==> src/rtl/run_monitor.sv <==
// run_monitor: tracks one program run from start to drain or timeout,
// snapshotting watched writeback registers and counting retirements.
module run_monitor #(
  parameter int DATA_W         = 32,
  parameter int NUM_WB         = 2,
  parameter int NUM_WATCH      = 2,
  parameter int WATCH_BASE     = 10,
  parameter int DRAIN_CYCLES   = 8,
  parameter int TIMEOUT_CYCLES = 1000,
  parameter int CNT_W          = 16
) (
  input  logic                        clk,
  input  logic                        reset,
  input  logic                        start,
  input  logic [NUM_WB-1:0]           wb_valid,
  input  logic [5*NUM_WB-1:0]         wb_addr,
  input  logic [DATA_W*NUM_WB-1:0]    wb_data,
  input  logic                        fetch_complete,
  input  logic                        pipe_busy,
  output logic [NUM_WATCH-1:0]        watch_ready,
  output logic [DATA_W*NUM_WATCH-1:0] watch_value,
  output logic                        busy,
  output logic                        done,
  output logic                        timed_out,
  output logic [CNT_W-1:0]            cycle_count,
  output logic [CNT_W-1:0]            retired_count
);

  localparam int DW = $clog2(DRAIN_CYCLES + 1);
  localparam int IW = $clog2(NUM_WB + 1);

  typedef enum logic [2:0] {
    IDLE,
    RUN,
    DRAIN,
    DONE,
    TIMEOUT
  } state_t;

  state_t state, state_n;

  logic [DW-1:0]            drain_cnt;
  logic                     active;
  logic                     restart;
  logic                     idle_cyc;
  logic                     drain_hit;
  logic                     tmo_hit;
  logic [IW-1:0]            ret_inc;
  logic [CNT_W:0]           ret_sum;
  logic [NUM_WATCH-1:0]     rdy_n;
  logic [DATA_W*NUM_WATCH-1:0] val_n;

  assign active   = (state == RUN) || (state == DRAIN);
  assign restart  = start &&
                    ((state == IDLE) || (state == DONE) ||
                     (state == TIMEOUT));
  assign idle_cyc = !pipe_busy && (wb_valid == '0);
  assign drain_hit = (state == DRAIN) && idle_cyc &&
                     (drain_cnt == DW'(DRAIN_CYCLES - 1));
  assign tmo_hit  = active && !drain_hit &&
                    (cycle_count == CNT_W'(TIMEOUT_CYCLES - 1));

  assign busy      = active;
  assign done      = (state == DONE);
  assign timed_out = (state == TIMEOUT);

  // next-state selection; completion outranks timeout
  always_comb begin
    state_n = state;
    unique case (state)
      IDLE:    if (start) state_n = RUN;
      RUN: begin
        if (tmo_hit)             state_n = TIMEOUT;
        else if (fetch_complete) state_n = DRAIN;
      end
      DRAIN: begin
        if (drain_hit)    state_n = DONE;
        else if (tmo_hit) state_n = TIMEOUT;
      end
      DONE:    if (start) state_n = RUN;
      TIMEOUT: if (start) state_n = RUN;
      default: state_n = IDLE;
    endcase
  end

  // watched-register capture; later ports overwrite earlier ones
  always_comb begin
    rdy_n   = watch_ready;
    val_n   = watch_value;
    ret_inc = '0;
    for (int i = 0; i < NUM_WB; i++) begin
      if (wb_valid[i] && (wb_addr[5*i +: 5] != 5'd0)) begin
        ret_inc = ret_inc + IW'(1);
        for (int k = 0; k < NUM_WATCH; k++) begin
          if (wb_addr[5*i +: 5] == 5'(WATCH_BASE + k)) begin
            rdy_n[k] = 1'b1;
            val_n[DATA_W*k +: DATA_W] = wb_data[DATA_W*i +: DATA_W];
          end
        end
      end
    end
    ret_sum = {1'b0, retired_count} + (CNT_W+1)'(ret_inc);
  end

  // state register
  always_ff @(posedge clk or negedge reset) begin
    if (!reset) state <= IDLE;
    else        state <= state_n;
  end

  // consecutive idle-cycle counter while draining
  always_ff @(posedge clk or negedge reset) begin
    if (!reset) begin
      drain_cnt <= '0;
    end else if (restart) begin
      drain_cnt <= '0;
    end else if (state == DRAIN) begin
      if (!idle_cyc)      drain_cnt <= '0;
      else if (drain_hit) drain_cnt <= '0;
      else                drain_cnt <= drain_cnt + DW'(1);
    end
  end

  // run-length and retirement counters, both saturating
  always_ff @(posedge clk or negedge reset) begin
    if (!reset) begin
      cycle_count   <= '0;
      retired_count <= '0;
    end else if (restart) begin
      cycle_count   <= '0;
      retired_count <= '0;
    end else if (active) begin
      if (cycle_count != '1)
        cycle_count <= cycle_count + CNT_W'(1);
      if (ret_sum[CNT_W])
        retired_count <= '1;
      else
        retired_count <= ret_sum[CNT_W-1:0];
    end
  end

  // watched-register snapshot registers
  always_ff @(posedge clk or negedge reset) begin
    if (!reset) begin
      watch_ready <= '0;
      watch_value <= '0;
    end else if (restart) begin
      watch_ready <= '0;
      watch_value <= '0;
    end else if (active) begin
      watch_ready <= rdy_n;
      watch_value <= val_n;
    end
  end

endmodule

==> config.mk <==
export PLATFORM = asap7
export DESIGN_NAME = run_monitor
export DESIGN_NICKNAME = d
export VERILOG_FILES = /design/src/rtl/run_monitor.sv
export SDC_FILE = /design/constraint.sdc
export NUM_CORES = 1
export LEC_CHECK = 0
export BUFFER_PORTS_ARGS = -buffer_cell BUFx2_ASAP7_75t_R
export CELL_PAD_IN_SITES_DETAIL_PLACEMENT = 0
export CELL_PAD_IN_SITES_GLOBAL_PLACEMENT = 2
export CORE_ASPECT_RATIO = 1.5
export CORE_MARGIN = 1.2
export CORE_UTILIZATION = 39
export CORNER = TC
export CTS_CLUSTER_SIZE = 24
export DETAILED_ROUTE_END_ITERATION = 6
export MAX_ROUTING_LAYER = M5
export PLACE_DENSITY = 0.85
export SYNTH_ARGS = -nofsm -noshare
export SYNTH_HDL_FRONTEND = slang
export SYNTH_SLANG_ARGS = --single-unit
==> constraint.sdc <==
# times in ps, capacitances in fF
create_clock -name clk -period 898 [get_ports clk]
set_clock_uncertainty 15 [all_clocks]
set_input_delay 134.7 -clock clk [delete_from_list [all_inputs] [get_ports clk]]
set_output_delay 134.7 -clock clk [all_outputs]
set_load 1 [all_outputs]
; Word-level counts from Yosys, hierarchy flattened
; Index checks and enable logic that the tools add are counted.
[classes]
eq_ne = 14
add_sub_neg = 4
reduce_logical = 23
n_mux = 34
[op_table]
columns = operator, n
row1 = $mux 64, 4
row2 = $mux 32, 4
row3 = $mux 16, 6
row4 = $eq 5x4->1 const B, 4
row5 = $add 16x2->17, 1
row6 = $add 16x1->16 const B, 1
row7 = $eq 16x10->1 const B, 1
row8 = $mux 4, 4
row9 = $ne 16x16->1 const B, 1
row10 = $mux 3, 5
row11 = $mux 2, 5
row12 = $reduce_bool 5->1, 2
row13 = $pmux 3 s3, 1
row14 = $logic_and 1x1->1, 8
row15 = $eq 3x2->1 const B, 2
row16 = $ne 3x3->1 const B, 2
row17 = $reduce_bool 2->1, 3
row18 = $mux 1, 5
row19 = $add 4x1->4 const B, 1
row20 = $eq 4x3->1 const B, 1
row21 = $eq 3x1->1 const B, 1
row22 = $eq 3x3->1 const B, 1
row23 = $logic_not 3->1, 1
row24 = $logic_or 1x1->1, 3
row25 = other kinds (7), 8
[totals]
output_inout_bits = 101
word_cells = 81
input_bits = 81
reg_bits = 105

; Depth between registers and ports, before layout
[logic_depth]
depth_word = 10
depth_mapped = 9
depth_no_buf = 8

; Least setup slack after synthesis
; Ideal clock, no wire load.
[synth_path]
kind = input to register
startpoint = in wb_addr[3]
endpoint = reg retired_count[12]
required_ps = 874.9
arrival_ps = 387.6
setup_slack_ps = 487.3
setup_ps = 8.1
path_stages = 8
path_buffers = 0
path_cell_list = OR5x1 NAND2x1 FAx1 INVx1 OR3x1 OR5x1 OR4x1 AND3x1
[synth_via]
elab_chain_cells = 9
[synth_rtl]
columns = item, line_no
row1 = from (decl), 16  ; input logic [5*NUM_WB-1:0] wb_addr,
row2 = $reduce_bool 5->1 *, 92  ; if (wb_valid[i] && (wb_addr[5*i +: 5] != 5'd0)) begin
row3 = $logic_and 1x1->1 *, 92
row4 = $mux 1 *, 92
row5 = $add 2x1->2, 93  ; ret_inc = ret_inc + IW'(1);
row6 = $mux 2 *, 92
row7 = $add 16x2->17 *, 102  ; ret_sum = {1'b0, retired_count} + (CNT_W+1)'(ret_inc);
row8 = $mux 16 *, 135  ; if (ret_sum[CNT_W])
row9 = $mux 16 *, 132  ; end else if (active) begin
row10 = $mux 16 *, 129  ; end else if (restart) begin
row11 = to (signal assigned), 138  ; retired_count <= ret_sum[CNT_W-1:0];
row12 = to (decl), 26  ; output logic [CNT_W-1:0] retired_count
; Every way passes the cells marked *; elsewhere a longest branch is shown, timed or not. The select of a mux whose other input is x is not followed.
; A chain may end at the register's enable or synchronous reset.

; Final worst setup path
[layout_path]
startpoint = reg state[0]
endpoint = out busy
[layout_via]
elab_chain_cells = 2
elab_cells_between_ends = 3
cone_classes = eq/ne (2) / reduce/logical (1)
[layout_rtl]
columns = item, line_no
row1 = from (decl), 40  ; state_t state, state_n;
row2 = from (signal assigned), 108  ; else state <= state_n;
row3 = $eq 3x1->1 / $eq 3x2->1 (equally long branches), 53  ; assign active = (state == RUN) || (state == DRAIN);
row4 = $logic_or 1x1->1 *, 53
row5 = to (decl), 22  ; output logic busy,
; Every way passes the cells marked *; elsewhere a longest branch is shown, timed or not.

==> run_results.csv <==
group,metric,value,unit
outcome,status,"complete, no violations",
timing,finalCriticalPeriod,542.1,ps
timing,timing.final.crit_share,60.36,%
clock_network,cts-resized-gates,0,
critical_path,critPathMaxFanout,31,
power_and_ir_drop,power.density_cell_area,4237,nW/um2
die,die_h,21.13,um
critical_path,critical_path.slowest_cell,"DFFASRHQNx1",
synth,yosys_warnings,1,
synth,number_of_synthesized_register_bits,105,
synth,area_of_the_mapped_netlist,91.26,um2
layout,synthToLayoutAreaGrowth,22.08,%
detailed_routing,detail-route-antenna-nets,0,
clock_network,cts_max_level,3,
detailed_routing,iteration_0_drc_count_of_the_detailed_router,154,
clock_network,worstSkewPairLatency,69,ps
timing,hold_viol_final,0,
clock_network,cts_buffer_depth,2,
critical_path,critPathTopFamily,"buffers and inverters",
detailed_routing,drt_pre_antenna_iters,3,
timing,finalSetupTns,0,ps
clock_network,cts.clk_slew.worst_paths,33,ps
layout,multi_input_area,42.21,um2
detailed_routing,routed_wl,2.481,mm
global_route,via_count_of_the_first_global_routing_pass,7009,
place,last_weighted_congestion_value_of_the_routability_driven_placer,0.6194,
critical_path,required,748,ps
synth,avgSynthCellArea,0.1534,um2
detailed_routing,detailroute.via_count,7322,
die,start_util,40.02,%
critical_path,worstSetupPathType,"reg -> out",
clock_network,clock_tree_from_tritoncts,"built",
layout,layout.filler_cells,1265,
synth,netlist-cell-type-count,40,
power_and_ir_drop,totalPowerFinal,472.0,uW
timing,worst_slew_margin_rel,5.193,%
critical_path,max_stage_delay,90,ps
critical_path,worstPathArrival,392,ps
timing,tightest_slew,303.4,ps
critical_path,setup.worst_path.start_class,"register",
layout,area.sequential,39.80,um2
detailed_routing,drt-vias-per-instance,7.351,
place,dp_hpwl,1.873,mm
timing,setup_viol_count_final,0,
layout,finalNetCount,937,
global_route,largest_net_degree_at_the_start_of_global_routing,77,
critical_path,cp_num_buf_inv,2,
die,core-area,228.0,um2
die,die_width,14.89,um
layout,antenna_cells_inserted,0,
clock_network,root_buffer,"BUFx4",
clock_network,postCtsHoldBufs,0,
global_route,grt_pass1_wl,3.784,mm
layout,final_layout_size_suffix_gt1_share,29.42,%
power_and_ir_drop,peakVddDrop,1.959,mV
synth,post_synth_inst_count,595,
critical_path,worstPathCellList,"XOR2x2, NAND2x2, INVx2, BUFx2",
synth,synth_seq_area_share,43.62,%
timing,timing.fmax,1.845,GHz
global_route,gr-total-overflow,0,
layout,layout_common_cells,"180 x BUFx2, 116 x INVx1, 105 x DFFASRHQNx1, 105 x TIEHIx1, 52 x OAI22x1",
critical_path,crit_path_end_kind,"output pin",
synth,postSynth.asyncResetShare,100.0,%
die,floorplan.die_area,314.7,um2
clock_network,cts_num_sinks,105,
place,io_buffers,181,
layout,postLayoutCoreUtil,48.86,%
global_route,grt_usage,12.21,%
clock_network,postCtsSetupRepairBufs,0,
die,placement_rows,68,
die,io_pins,182,
clock_network,cts_inserted_buffers,9,
timing,finalMaxSlewViolations,0,
job,cap_violations,0,
min_path,min_path_type,"reg -> reg",
synth,synth-main-ff-cell,"DFFASRHQNx1",
detailed_routing,detail_route.wl_per_cell,2.491,um
layout,layout.cells.most_common,"BUFx2",
timing,rsz0062_at_grt,"no",
detailed_routing,drt_drc_violations_left,0,
power_and_ir_drop,total_leakage_power,0.07726,uW
## state kept, by name, summed over array words and instances (netlist names)
| signal | count |
|---|---|
| cycle_count | 16 |
| drain_cnt | 4 |
| retired_count | 16 |
| state | 3 |
| watch_ready | 2 |
| watch_value | 64 |
## final timing paths
| check | end | cells after the start | startpoint | slack [ps] |
|---|---|---|---|---|
| max in group asynchronous | watch_value[8] | 2 | reset | 645 |
| hold reg to reg | watch_value[60] | 1 | watch_value[60] | 42 |
| min in group asynchronous | retired_count[6] | 1 | reset | 55 |
| setup / recovery | busy | 4 | state[0] | 356 |
| hold / removal | watch_value[60] | 1 | watch_value[60] | 42 |
| setup reg to reg | retired_count[6] | 7 | state[0] | 385 |
## per-layer routing
layer | routed length, um | global-route usage, % | vias to the layer above
M1 | - | - | 2569
M2 | 893 | 19.69 | 4142
M3 | 1267 | 19.77 | 497
M4 | 204 | 2.701 | 114
M5 | 115 | 3.425 | 0
M6 | 0 | - | 0
M7 | 0 | - | -
## through the flow
stage                     setup WS, ps  area (um2)  hold slack [ps]  instances
after detailed placement         345.1       109.7            43.72        980
after global routing             338.0       111.4            43.23        996
final                            355.9       111.4            42.46        996
after floorplan                  487.3       95.81            40.19        699
after CTS                        353.3       111.4            42.47        996
after global placement           358.5       109.7            42.42        980
## synthesized netlist by cell type, types with 2 or more instances
cell type / n / share of area, %
AND4x1: 2 / 0.22
AO22x1: 15 / 2.2
OAI22x1: 52 / 8.3
OR3x1: 23 / 2.2
OAI21x1: 13 / 1.7
NAND2x2: 2 / 0.32
BUFx2: 23 / 1.8
AOI21x1: 8 / 1.0
DFFASRHQNx1: 105 / 44
AND2x2: 12 / 1.2
AND5x1: 3 / 0.38
OR2x2: 5 / 0.48
OR5x1: 14 / 1.8
BUFx6f: 5 / 0.80
OA211x2: 4 / 0.51
INVx2: 2 / 0.13
INVx1: 116 / 5.6
AO221x1: 3 / 0.48
OR4x1: 9 / 1.0
NOR3x1: 3 / 0.53
OA21x2: 10 / 1.1
AO32x1: 15 / 1.9
AND3x1: 13 / 1.2
XNOR2x2: 8 / 1.4
AO21x1: 21 / 2.0
NAND2x1: 13 / 1.2
AOI22x1: 6 / 0.96
NOR2x1: 15 / 1.4
AOI221x1: 51 / 11
BUFx3: 14 / 1.3
## layout make-up
type	instances	area share, %
clock buffers	11	1.139
clock inverters	5	0.4188
inverters	118	4.659
multi-input cells	327	37.89
flip-flops and latches	105	35.73
well taps	136	3.560
tie cells	105	4.122
repair buffers	189	12.49
## kinds of logic after synthesis
| logic type | share of synthesized area, % |
|---|---|
| AOI/OAI and AO/OA | 31.97 |
| buffers and inverters | 10.08 |
| and+or+nand+nor | 12.14 |
| DFF | 43.62 |
| xor gates and xnor gates | 1.773 |
| adders and majority gates | 0.3675 |
| other | 0.04793 |
## power by group
group          total, uW  internal, uW  leakage (uW)  switching [uW]
registers            161           135        0.0153            25.9
clock network       78.2          28.8       0.00211            49.4
logic                233          82.8        0.0598             150
Power figures use the tool's default switching activity.
